==> src/rtl/csa_pkg.sv <==
// Shared definitions for the byte-serial carry-select adder controller.
package csa_pkg;

    typedef enum logic [1:0] {
        IDLE = 2'd0,
        RUN  = 2'd1,
        DONE = 2'd2
    } state_t;

    localparam int BYTE_W = 8;

    function automatic int clog2(input int n);
        int w;
        w = 0;
        for (int i = 0; i < 32; i++)
            if ((1 << i) < n) w = i + 1;
        return w;
    endfunction

    // Byte index needs at least one bit even when NBYTES == 1.
    function automatic int idx_w(input int n);
        return (clog2(n) < 1) ? 1 : clog2(n);
    endfunction

endpackage

==> src/rtl/csa_8.sv <==
// 8-bit carry-select adder: ripple low nibble, high nibble precomputed for both carries.
module csa_8 (
    input  logic [7:0] A,
    input  logic [7:0] B,
    input  logic       CIN,
    output logic [7:0] SUM,
    output logic       CARRY
);

    logic [4:0] lo;
    logic [4:0] hi0;
    logic [4:0] hi1;

    always_comb begin
        lo  = {1'b0, A[3:0]} + {1'b0, B[3:0]} + {4'b0, CIN};
        hi0 = {1'b0, A[7:4]} + {1'b0, B[7:4]};
        hi1 = {1'b0, A[7:4]} + {1'b0, B[7:4]} + 5'd1;
        SUM   = {(lo[4] ? hi1[3:0] : hi0[3:0]), lo[3:0]};
        CARRY = lo[4] ? hi1[4] : hi0[4];
    end

endmodule

==> src/rtl/csa_seq_adder.sv <==
// Multi-precision add/subtract: one shared csa_8 walks the operands LSB byte first,
// chaining carry through a register; results returned over a valid/ready handshake.
module csa_seq_adder
    import csa_pkg::*;
#(
    parameter int NBYTES = 4
) (
    input  logic                   CLK,
    input  logic                   RST_N,
    input  logic                   START_VALID,
    output logic                   START_READY,
    input  logic [BYTE_W*NBYTES-1:0] A,
    input  logic [BYTE_W*NBYTES-1:0] B,
    input  logic                   CIN,
    input  logic                   SUB,
    output logic [BYTE_W*NBYTES-1:0] RESULT,
    output logic                   COUT,
    output logic                   OVF,
    output logic                   DONE_VALID,
    input  logic                   DONE_READY
);

    localparam int W  = BYTE_W * NBYTES;
    localparam int IW = idx_w(NBYTES);

    state_t          state_q, state_d;
    logic [W-1:0]    a_q, b_q, result_q;
    logic [IW-1:0]   idx_q;
    logic            carry_q, cout_q, ovf_q;
    logic [7:0]      a_byte, b_byte, sum;
    logic            carry;
    logic            last;

    assign last   = (idx_q == IW'(NBYTES - 1));
    assign a_byte = a_q[{idx_q, 3'b000} +: BYTE_W];
    assign b_byte = b_q[{idx_q, 3'b000} +: BYTE_W];

    csa_8 u_csa (
        .A     (a_byte),
        .B     (b_byte),
        .CIN   (carry_q),
        .SUM   (sum),
        .CARRY (carry)
    );

    always_comb begin
        state_d = state_q;
        case (state_q)
            IDLE:    if (START_VALID) state_d = RUN;
            RUN:     if (last)        state_d = DONE;
            DONE:    if (DONE_READY)  state_d = IDLE;
            default: state_d = IDLE;
        endcase
    end

    always_ff @(posedge CLK) begin
        if (!RST_N) begin
            state_q  <= IDLE;
            idx_q    <= '0;
            carry_q  <= 1'b0;
            a_q      <= '0;
            b_q      <= '0;
            result_q <= '0;
            cout_q   <= 1'b0;
            ovf_q    <= 1'b0;
        end else begin
            state_q <= state_d;
            case (state_q)
                IDLE: if (START_VALID) begin
                    // Subtract as A + ~B + 1; B is stored already inverted.
                    a_q     <= A;
                    b_q     <= SUB ? ~B : B;
                    carry_q <= SUB | CIN;
                    idx_q   <= '0;
                end
                RUN: begin
                    result_q[{idx_q, 3'b000} +: BYTE_W] <= sum;
                    carry_q <= carry;
                    idx_q   <= idx_q + 1'b1;
                    if (last) begin
                        cout_q <= carry;
                        ovf_q  <= ~(a_q[W-1] ^ b_q[W-1]) & (sum[7] ^ a_q[W-1]);
                    end
                end
                default: ;
            endcase
        end
    end

    assign START_READY = (state_q == IDLE);
    assign DONE_VALID  = (state_q == DONE);
    assign RESULT      = result_q;
    assign COUT        = cout_q;
    assign OVF         = ovf_q;

endmodule

==> config.mk <==
export PLATFORM = asap7
export DESIGN_NAME = csa_seq_adder
export DESIGN_NICKNAME = d
export VERILOG_FILES = /design/src/rtl/csa_pkg.sv /design/src/rtl/csa_8.sv /design/src/rtl/csa_seq_adder.sv
export SDC_FILE = /design/constraint.sdc
export NUM_CORES = 1
export LEC_CHECK = 0
export BUFFER_PORTS_ARGS = -buffer_cell BUFx2_ASAP7_75t_R
export CORE_UTILIZATION = 32
export CORNER = BC
export DETAILED_ROUTE_END_ITERATION = 10
export MAX_ROUTING_LAYER = M5
export SYNTH_ARGS = -nofsm -noshare
export SYNTH_HDL_FRONTEND = slang
export SYNTH_SLANG_ARGS = --single-unit
==> constraint.sdc <==
# times in ps, capacitances in fF
create_clock -name CLK -period 1050 [get_ports CLK]
set_clock_uncertainty 5 [all_clocks]
set_input_delay 52.5 -clock CLK [delete_from_list [all_inputs] [get_ports CLK]]
set_output_delay 52.5 -clock CLK [all_outputs]
set_load 1 [all_outputs]
[Word level (Yosys, flattened, before mapping)]
Index checks and enable logic that the tools add are counted.
W data, S select, Z words.
Cells by class
  add/subtract/negate cells: 6
  equal/unequal tests: 6
  shift operators: 4
  mux-type cells: 12
  bitwise gates (word level): 6
  reductions and logical operators: 6
Operators with widths (number)
  $shiftx A32 B36 Y8: 2
  $mux W32: 2
  $pmux W32 S2: 1
  $neg A35 Y37: 1
  $shift A8 B37 Y32 const A: 1
  $shiftx A8 B37 Y32: 1
  $add A32 B1 Y32 const B: 1
  $bwmux W32: 1
  $eq A32 B2 Y1 const B: 1
  $not A32 Y32: 1
  $add A4 B4 Y5: 2
  $mux W2: 3
  $pmux W2 S3: 1
  $reduce_and A2 Y1: 3
  $add A5 B1 Y5: 1
  $add A5 B1 Y5 const B: 1
  $mux W4: 1
  $ne A2 B2 Y1 const B: 2
  $reduce_and A3 Y1: 1
  $eq A2 B1 Y1 const B: 1
  $eq A2 B2 Y1 const B: 1
  $logic_not A2 Y1: 1
  $mux W1: 2
  $ne A2 B1 Y1 const B: 1
  other kinds (6): 7
Word-level totals
  register bits: 133
  bits of input ports: 70
  output and inout port bits: 36

[Logic depth before layout (Yosys ltp)]
Gate-level depths: netlist (run 1).
  word-level depth: 6
  depth in mapped cells: 12

[Cells and area by module]
From an unflattened synthesis (run 1), not the netlist that was laid out.
Unflattened totals
  cells, all modules: 938
  area total of the unflattened synthesis: 119.614 um2
Modules (own cells, without submodules)
  csa_seq_adder: instances 1, cells an instance 900, area an instance 115.138 um2, sequential area each 38.783 um2
  csa_8: instances 1, cells an instance 38, area an instance 4.476 um2, sequential area each 0.000 um2

[Least setup slack after synthesis (run 1)]
OpenSTA, ideal clock, no wires.
  path type: reg2reg
  from: register idx_q[0]
  to: register idx_q[31]
  setup time: 15.2 ps
  arrival: 327.2 ps
  path slack: 702.6 ps
  stages on the path, launching flop included: 12
  period minus slack after synthesis: 347.4 ps
  cells stage by stage: DFFHQNx1 > BUFx3 > OR3x1 > OR5x1 > OR5x1 > BUFx3 > OR3x1 > OR3x1 > OR5x1 > OR2x2 > XOR2x2 > AND3x2
On the way
  cells in the longest elaborated chain, start to end: 2
Ends and longest elaborated chain
  from (decl): line csa_seq_adder.sv:28  | logic [IW-1:0] idx_q;
  from (signal assigned): line csa_seq_adder.sv:79  | idx_q <= idx_q + 1'b1;
  $add A32 B1 Y32: line csa_seq_adder.sv:79
  $pmux W32 S2: line csa_seq_adder.sv:68  | case (state_q)
No other way between the ends.
A chain may end at the register's enable or synchronous reset.

[Worst setup path after layout (run 1)]
  from: register idx_q[1]
  to: register result_q[22], in the netlist RESULT[22]
On the way
  cells in the longest elaborated chain, start to end: 6
Ends and longest elaborated chain
  $shiftx A32 B36 Y8 (on tied branches): line csa_seq_adder.sv:35, csa_seq_adder.sv:36
  $add A4 B4 Y5 (on tied branches): line csa_8.sv:16, csa_8.sv:17, csa_8.sv:15
  $add A5 B1 Y5 (on tied branches): line csa_8.sv:17, csa_8.sv:15
  $mux W4: line csa_8.sv:18  | SUM = {(lo[4] ? hi1[3:0] : hi0[3:0]), lo[3:0]};
  $shiftx A8 B37 Y32: line csa_seq_adder.sv:77  | result_q[{idx_q, 3'b000} +: BYTE_W] <= sum;
  $bwmux W32 *: line csa_seq_adder.sv:77
  to (signal, indexed assignment): line csa_seq_adder.sv:77
  to (decl): line csa_seq_adder.sv:27  | logic [W-1:0] a_q, b_q, result_q;
Every way passes the cells marked *; elsewhere a longest branch is shown, timed or not.

==> impl_metrics.tcl, run 1 <==
set metrics [dict create \
    yosysUniqueCellTypes 35 \
    critPathLaunchType "flop" \
    worstHoldPathType "input pin to flop" \
    cts_max_level 4 \
    grt_start_max_net_pins 71 \
    finalCoreUtilization_pct 35.5 \
    layout_setup_ws_ps 597 \
    p_clk_share_pct 41.2 \
    dominantRegCellSynth "DFFHQNx1" \
    timing.final.setup_violations 0 \
    synth-seq-area-share_pct 31.8 \
    timing_worst_setup_path_type "flop to flop" \
    cp_data_required_time_ps 1100 \
    dr_total_vias 8920 \
    detail_route.drc_violations 0 \
    wire_length_of_the_first_global_routing_pass_um 4210 \
    pwr_density_cell_nw_per_um2 4310 \
    synth_area_leader_cell "DFFHQNx1" \
    worst_ir_drop_vdd_mv 1.57 \
    grt_overflow 0 \
    cts_inserted_buffers 17 \
    die_height_um 21.5 \
    power.switching_fraction_pct 26.5 \
    yosys-top-cells-area "DFFHQNx1 (32%), OA211x2 (11%), AO21x1 (5.9%)" \
    core_area_um2 379 \
    drv_slew 0 \
    clock_latency_ps 64 \
    crit_fanout 61 \
    area_share_of_the_largest_cell_type_after_synthesis_pct 31.8 \
    power.static_leakage_nw 90.4 \
    clock_sink_count 133 \
    switchingPower_w 0.000154 \
    post-cts-setup-buffer-count 0 \
    yosys_register_bits 133 \
    setup-tns-final_ps 0 \
    end_kind "flop" \
    placement.io_buffers 105 \
    die_width_um 21.5 \
    grt_pass1_vias 8043 \
    hpwlAfterDp_um 1990 \
    die_area_um2 463 \
    ioPinCount 106 \
    layout-drive-gt1-share_pct 43.3 \
    post_drt_wl_per_cell_um 2.35 \
    num_rows 72 \
    synth_fp_nets 1044 \
    drt-vias-per-instance 7.57 \
    synthesis.yosys.warnings 1 \
    globalRouteTotalUtil_pct 9.28 \
    syn_inst 974 \
    syn_avg_cell_area_um2 0.125 \
    area_delta_synth_final_pct 10.1 \
    grt_setup_unrepaired "no" \
    internal_power_w 0.000425 \
    cts_root_buf "BUFx4" \
    power.share.combinational_pct 22.3 \
    drt.antenna.violating_nets 0 \
    synth_most_common_cell "DFFHQNx1" \
    synth_async_sr_flop_share_pct 0 \
    totalWireLength_um 2760 \
    mappedNetlistArea_um2 122 \
    maxCapViolCount 0 \
    outcome "finished clean" \
    final_period_minus_worst_setup_slack_ps 453 \
    worst_hold_check_slack_ps 3.27 \
    tritoncts_clock_tree "built" \
    drt_first_iter_violations 226 \
    tightestPinTransition_ps 194 \
    starting_density_of_the_core_pct 32.2 \
    final_min_period_over_clock_period_pct 43.1 \
    share_seq_of_total_power_pct 36.5 \
    max_freq_mhz 2210 \
    total_power_w 0.000579 \
    final_net_count 1091 \
    ctsLongestPathBuffers 2 \
    layout.filler_cells 1799 \
    maxSlewHeadroom_pct 39.3 \
    place_ws_ps 591 \
    finalWeightedCongestion 0.628 \
    dr.pass1.iters 4 \
    synth_top_cells_by_count "DFFHQNx1 (133), OA211x2 (120), INVx1 (85)" \
    cts.reportedPaths.clkPinSlew_ps 14 \
    num_antenna_cells 0 \
    final_hold_viol_count 0 \
    critical_path_arrival_ps 502 \
]
-- sequential cells by signal (all words and copies together) (netlist names) --
signal and count:
OVF 1, carry_q 1, idx_q 32, RESULT 32, a_q 32, state_q 2
b_q 32, COUT 1
-- stage by stage --
stage	instances	cell area (µm²)
finish	1178	134
global route	1178	134
CTS	1172	134
detailed placement	1140	128
global placement	1140	128
floorplan	974	122
-- area by class of cell --
class                      count  area (µm²)  share of cell area, %
multi-input combinational    671        73.3                   54.5
sequential                   133        38.8                   28.9
timing repair buffer         113        8.27                   6.15
clock buffer                  26        5.57                   4.14
tap                          144        4.20                   3.13
inverter                      85        3.72                   2.77
clock inverter                 6       0.539                  0.401
-- cell families after synthesis --
kind of cell	Yosys count	share of synthesized area [%]
buffers and inverters	170	8.22
AO/OA/AOI/OAI	307	28.7
adder cells (fa/ha/maj)	3	0.323
flip-flops	133	31.8
AND/OR/NAND/NOR	301	23.1
XOR/XNOR	60	7.90
-- worst paths after layout --
path	from	to	slack [ps]	depth (start not counted)
worst min register to register	RESULT[23]	RESULT[23]	43	2
worst max-delay path	idx_q[1]	RESULT[22]	597	9
worst min-delay path	A[27]	a_q[27]	3	2
worst max register to register	idx_q[1]	RESULT[22]	597	9
-- cells in the final DEF (no fill, tap or decap), drive strengths merged --
cell and count:
AOI211 13, OR2 25, AND3 39, OA31 1, AO221 1, AO211 9
MAJ 3, OA22 2, OR4 19, XOR2 44, AO22 4, AOI21 17
AND4 25, INV 91, XNOR2 16, OR5 4, AND2 49, AOI22 2
OAI21 16, NAND2 75, BUF 139, OR3 18, NAND3 2, OA211 120
NOR3 3, AO21 83, OA21 31, AO32 8, AND5 17, NOR2 25
DFFHQN 133
-- worst max-delay path, stage by stage, from the launching register on --
cell      delay (ps)
DFFHQNx2         105
INVx1            108
AOI211x1          41
OR4x1             37
AND2x2            19
OA211x2           26
OA21x2            23
XOR2x2            28
AND3x1            22
AO22x1            20
-- metal layers --
layer / vias to the layer above / GRT usage, % / routed length, µm
M1: 3548 / - / -
M2: 4886 / 18.0 / 1250
M3: 414 / 13.0 / 1240
M4: 72 / 2.13 / 203
M5: 0 / 1.78 / 71
M6: 0 / - / 0
M7: - / - / 0
-- repair_timing --
action,4_1_cts,5_1_grt
hold buffers,0,6
endpoints found under the hold margin,0,6
setup endpoints to repair,0,0
gates resized for setup,0,0
-- power groups by stage --
stage,registers (W),clock network [W],logic [W]
6_report,0.000211,0.000238,0.000129
3_3_place_gp,0.000217,0,0.000128
5_1_grt,0.000212,0.000246,0.000135
3_5_place_dp,0.000217,0,0.000129
2_1_floorplan,0.000214,0,0.000115
4_1_cts,0.000212,0.000240,0.000129
No activity file was read; power rests on OpenSTA's default activity.
==> run 2: changes to the inputs <==
==> constraint.sdc (replaced) <==
# times in ps, capacitances in fF
create_clock -name CLK -period 380 [get_ports CLK]
set_clock_uncertainty 5 [all_clocks]
set_input_delay 19 -clock CLK [delete_from_list [all_inputs] [get_ports CLK]]
set_output_delay 19 -clock CLK [all_outputs]
set_load 1 [all_outputs]
==> run 2 against run 1 <==
Compared with the run above:
- total power rose to 2.9 times the previous value
- cell count rose by 16%
- critical endpoint is now RESULT[18]
- clock power rose to 3.0 times the previous value
- sequential power rose to 2.7 times the previous value
- first-iteration DRC count rose by 5.3%
- setup slack got worse by 570 ps
- routed wire length rose by 5.4%
- worst hold slack got worse by 1.5 ps
==> impl_metrics.tcl, run 2 (synthesis results as in run 1) <==
set metrics [dict create \
    finalWeightedCongestion 0.653 \
    area_delta_synth_final_pct 21.9 \
    die_height_um 21.5 \
    most_frequent_cells_in_the_layout "BUFx2 (268), DFFHQNx1 (132), OA211x2 (120)" \
    globalRouteTotalUtil_pct 9.86 \
    detail_route.drc_violations 0 \
    cts.repair.resized 0 \
    dr_total_vias 9812 \
    power.static_leakage_nw 102 \
    timing_worst_setup_path_type "flop to flop" \
    pwr_density_cell_nw_per_um2 11300 \
    ioPinCount 106 \
    drt.antenna.violating_nets 0 \
    worstHoldPathType "input pin to flop" \
    drt_first_iter_violations 238 \
    final_hold_viol_count 0 \
    grt_start_max_net_pins 57 \
    outcome "finished clean" \
    final-seq-area_um2 38.8 \
    grt_overflow 0 \
    clock_sink_count 133 \
    mostFrequentLayoutCell "BUFx2" \
    max_freq_mhz 2850 \
    num_rows 72 \
    setup-tns-final_ps 0 \
    maxCapViolCount 0 \
    cts_max_level 4 \
    tightestPinTransition_ps 157 \
    ctsLongestPathBuffers 2 \
    worst_ir_drop_vdd_mv 4.53 \
    placement.io_buffers 105 \
    tritoncts_clock_tree "built" \
    drt-vias-per-instance 7.20 \
    totalWireLength_um 2910 \
    critical_path_arrival_ps 403 \
    cts_inserted_buffers 17 \
    grt_pass1_vias 8802 \
    grt_setup_unrepaired "no" \
    cts.reportedPaths.clkPinSlew_ps 13 \
    layout.filler_cells 1787 \
    end_kind "flop" \
    die_area_um2 463 \
    drv_slew 0 \
    final_min_period_over_clock_period_pct 92.3 \
    stdcell_count 1362 \
    dr.pass1.iters 4 \
    final_net_count 1275 \
    wire_length_of_the_first_global_routing_pass_um 4490 \
    timing.final.setup_violations 0 \
    num_antenna_cells 0 \
    critPathLaunchType "flop" \
    cts_root_buf "BUFx4" \
    maxSlewHeadroom_pct 51.0 \
    clock_latency_ps 64 \
    multiInputGateArea_um2 73.3 \
    core_area_um2 379 \
    post_drt_wl_per_cell_um 2.14 \
    crit_fanout 11 \
    die_width_um 21.5 \
    hpwlAfterDp_um 2070 \
    final_period_minus_worst_setup_slack_ps 351 \
    cp_data_required_time_ps 432 \
    layout-drive-gt1-share_pct 51.9 \
    starting_density_of_the_core_pct 32.2 \
    placedCellCount 1167 \
]
==> run 2: metrics by stage <==
stage                     total power, W  hold WS, ps  worst slack (ps)  utilization [%]  instance area [µm²]
after floorplan                 0.000910         21.8              32.6                -                  122
after global placement          0.000957         35.1              34.0             34.4                  130
after detailed placement        0.000958         35.4              32.5             34.4                  130
after CTS                        0.00169        0.129              33.5             39.2                  148
after global routing             0.00173        0.192              20.5             39.3                  149
final                            0.00169         1.77              29.4             39.3                  149
==> run 2: layout make-up <==
| cell class | count | share of cell area, % |
|---|---|---|
| Inverter | 85 | 2.50 |
| Sequential cell | 133 | 26.1 |
| Tap cell | 144 | 2.82 |
| Clock inverter | 5 | 0.284 |
| Clock buffer | 27 | 4.15 |
| Multi-Input combinational cell | 671 | 49.3 |
| Timing Repair Buffer | 297 | 14.9 |
==> run 2: power by group <==
| part | internal [W] | total (W) | switching, W |
|---|---|---|---|
| combinational | 0.000225 | 0.000404 | 0.000180 |
| sequential | 0.000561 | 0.000579 | 0.0000186 |
| clock | 0.000467 | 0.000704 | 0.000237 |
==> run 2: path summary, 6_finish.rpt <==
| kind | start | to | slack, ps | cells past startpoint |
|---|---|---|---|---|
| min | DONE_READY | state_q[1] | 2 | 6 |
| max reg2reg | idx_q[3] | RESULT[18] | 29 | 9 |
| max | idx_q[3] | RESULT[18] | 29 | 9 |
| min reg2reg | RESULT[23] | RESULT[23] | 42 | 2 |
==> run 2: repair_timing <==
action | CTS | global route
hold buffers | 159 | 4
endpoints found under the hold margin | 68 | 4
setup buffers | 0 | 0
==> run 2: layer usage <==
metal / wire, µm / up-vias / track usage [%] / share of wire, %
M1: - / 3915 / - / -
M2: 1290 / 5375 / 19.3 / 44
M3: 1360 / 466 / 14.4 / 47
M4: 205 / 56 / 1.80 / 7.0
M5: 55 / 0 / 1.43 / 1.9
M6: 0 / 0 / - / 0
M7: 0 / - / - / 0
==> run 2: worst max-delay path: stages, from the launching register on <==
cell and delay (ps):
DFFHQNx1 53, AND4x1 49, AND4x1 37, AND5x1 41, XOR2x1 19, AND4x1 35
AND5x1 50, BUFx3 25, NOR2x1 8, OA21x2 17
==> run 3: changes to the inputs <==
--- a/config.mk
+++ b/config.mk
@@ -10,6 +10,7 @@
 export CORNER = BC
 export DETAILED_ROUTE_END_ITERATION = 10
 export MAX_ROUTING_LAYER = M5
+export SLEW_MARGIN = 30
 export SYNTH_ARGS = -nofsm -noshare
 export SYNTH_HDL_FRONTEND = slang
 export SYNTH_SLANG_ARGS = --single-unit
==> constraint.sdc (replaced) <==
# times in ps, capacitances in fF
create_clock -name CLK -period 430 [get_ports CLK]
set_clock_uncertainty 5 [all_clocks]
set_input_delay 21.5 -clock CLK [delete_from_list [all_inputs] [get_ports CLK]]
set_output_delay 21.5 -clock CLK [all_outputs]
set_load 1 [all_outputs]
==> run 3 against run 2 <==
Compared with the run above:
- clock-buffer cell count up 2
- global-route usage is 0.21 points lower
- sequential cell count did not move
- final area decreased by 2.3%
- first-iteration DRC count shrank 9.7%
- core utilization fell by 0.92 points
- via count decreased by 2.2%
- critical path depth is 1 higher
- maximum frequency fell by 6.1%
- non-clock buffer count shrank 35
- cell count decreased by 2.6%
- combinational power is 12% lower
- critical endpoint is now RESULT[22]
- highest routed layer unchanged
==> impl_metrics.tcl, run 3 (synthesis results as in run 1) <==
set metrics [dict create \
    cts.reportedPaths.clkPinSlew_ps 12 \
    tritoncts_clock_tree "built" \
    starting_density_of_the_core_pct 32.2 \
    hpwlAfterDp_um 2030 \
    power.share.combinational_pct 24.9 \
    num_antenna_cells 0 \
    timing.final.setup_violations 0 \
    final_net_count 1240 \
    worst_ir_drop_vdd_mv 3.58 \
    drt-vias-per-instance 7.23 \
    die_area_um2 463 \
    power.static_leakage_nw 97.8 \
    globalRouteTotalUtil_pct 9.65 \
    maxSlewHeadroom_pct 34.2 \
    tightestPinTransition_ps 210 \
    share_seq_of_total_power_pct 35.9 \
    worstReg2RegEnd "RESULT[22]" \
    ctsLongestPathBuffers 2 \
    final_period_minus_worst_setup_slack_ps 373 \
    setup-tns-final_ps 0 \
    grt_pass1_vias 8646 \
    reg2reg_depth 10 \
    outcome "finished clean" \
    grt_setup_unrepaired "no" \
    final_min_period_over_clock_period_pct 86.9 \
    timing_worst_setup_path_type "flop to flop" \
    layout-drive-gt1-share_pct 50.5 \
    p_clk_share_pct 39.2 \
    mostFrequentLayoutCell "BUFx2" \
    post-cts-setup-buffer-count 0 \
    number_of_cells_traversed_by_the_worst_hold_path 2 \
    most_frequent_cells_in_the_layout "BUFx2 (254), DFFHQNx1 (132), OA211x2 (120)" \
    detail_route.drc_violations 0 \
    grt_overflow 0 \
    cp_data_required_time_ps 479 \
    core_area_um2 379 \
    internal_power_w 0.00105 \
    drt_first_iter_violations 215 \
    clock_latency_ps 64 \
    grt_start_max_net_pins 88 \
    ioPinCount 106 \
    critical_path_arrival_ps 422 \
    worstHoldPathType "input pin to flop" \
    die_height_um 21.5 \
    pwr_density_cell_nw_per_um2 9820 \
    placement.io_buffers 105 \
    die_width_um 21.5 \
    drt.antenna.violating_nets 0 \
    stdcell_count 1327 \
    totalWireLength_um 2860 \
    maxCapViolCount 0 \
    critPathLaunchType "flop" \
    cts_inserted_buffers 17 \
    timing.rr.start "idx_q[0]" \
    worst_hold_startpoint "RST_N" \
    wire_length_of_the_first_global_routing_pass_um 4410 \
    num_rows 72 \
    cts_max_level 4 \
    post_drt_wl_per_cell_um 2.16 \
    max_freq_mhz 2680 \
    crit_fanout 24 \
    switchingPower_w 0.000372 \
    holdPathEnd "idx_q[20]" \
    clock_sink_count 133 \
    end_kind "flop" \
    cts_root_buf "BUFx4" \
    placedCellCount 1150 \
    power.switching_fraction_pct 26.1 \
    final_hold_viol_count 0 \
    dr_total_vias 9594 \
    drv_slew 0 \
    dr.pass1.iters 4 \
    area_delta_synth_final_pct 19.1 \
    r2r_setup_slack_ps 57 \
    finalWeightedCongestion 0.630 \
]
[run 3: worst max-delay path, stage by stage, from the launching register on]
cell and delay, ps:
DFFHQNx1 45, BUFx3 33, INVx1 53, OA211x2 56, OR4x1 27, AND4x1 22, OA211x2 26, OA21x2 23
XOR2x2 28, AND3x1 21, AO22x1 20
[run 3: layout make-up]
type                    instances  area (µm²)
inverters                      85        3.72
flip-flops and latches        133        38.8
fillers                      1759         234
well taps                     144        4.20
repair buffers                262        19.4
multi-input cells             671        73.3
clock inverters                 3       0.262
clock buffers                  29        5.58
[run 3: per-layer routing]
layer,global-route usage [%],up-vias,wire length (µm)
M1,-,3847,-
M2,18.8,5209,1280
M3,13.9,461,1310
M4,1.90,77,207
M5,1.58,0,64
M6,-,0,0
M7,-,-,0
[run 3: worst max-delay path by stage]
stage,from,endpoint,slack (ps),cells past startpoint
2_1_floorplan,idx_q[0],idx_q[31],83,11
3_3_place_gp,idx_q[0],RESULT[22],59,10
3_5_place_dp,idx_q[0],RESULT[22],56,10
4_1_cts,idx_q[0],RESULT[22],59,10
5_1_grt,idx_q[0],RESULT[22],47,10
6_report,idx_q[0],RESULT[22],57,10
[run 3: power groups by stage]
stage	combinational, W	sequential (W)	clock [W]
after global placement	0.000320	0.000526	0
after CTS	0.000351	0.000512	0.000562
final	0.000355	0.000512	0.000559
after detailed placement	0.000320	0.000526	0
after global routing	0.000370	0.000513	0.000578
after floorplan	0.000281	0.000523	0
[run 3: repair_timing]
action | 4_1_cts | 5_1_grt
hold buffers | 134 | 11
gates resized for setup | 0 | 0
endpoints found under the setup margin | 0 | 0
endpoints found under the hold margin | 66 | 11
[run 3: stage by stage]
stage	power (W)	setup WS (ps)	utilization [%]	hold slack (ps)	area, µm²
floorplan	0.000804	82.6	-	24.3	122
global placement	0.000846	59.4	34.0	37.8	129
detailed placement	0.000846	55.6	34.0	37.3	129
CTS	0.00142	58.7	38.1	0.00475	144
global route	0.00146	46.5	38.3	0.0473	145
finish	0.00143	56.5	38.3	2.34	145
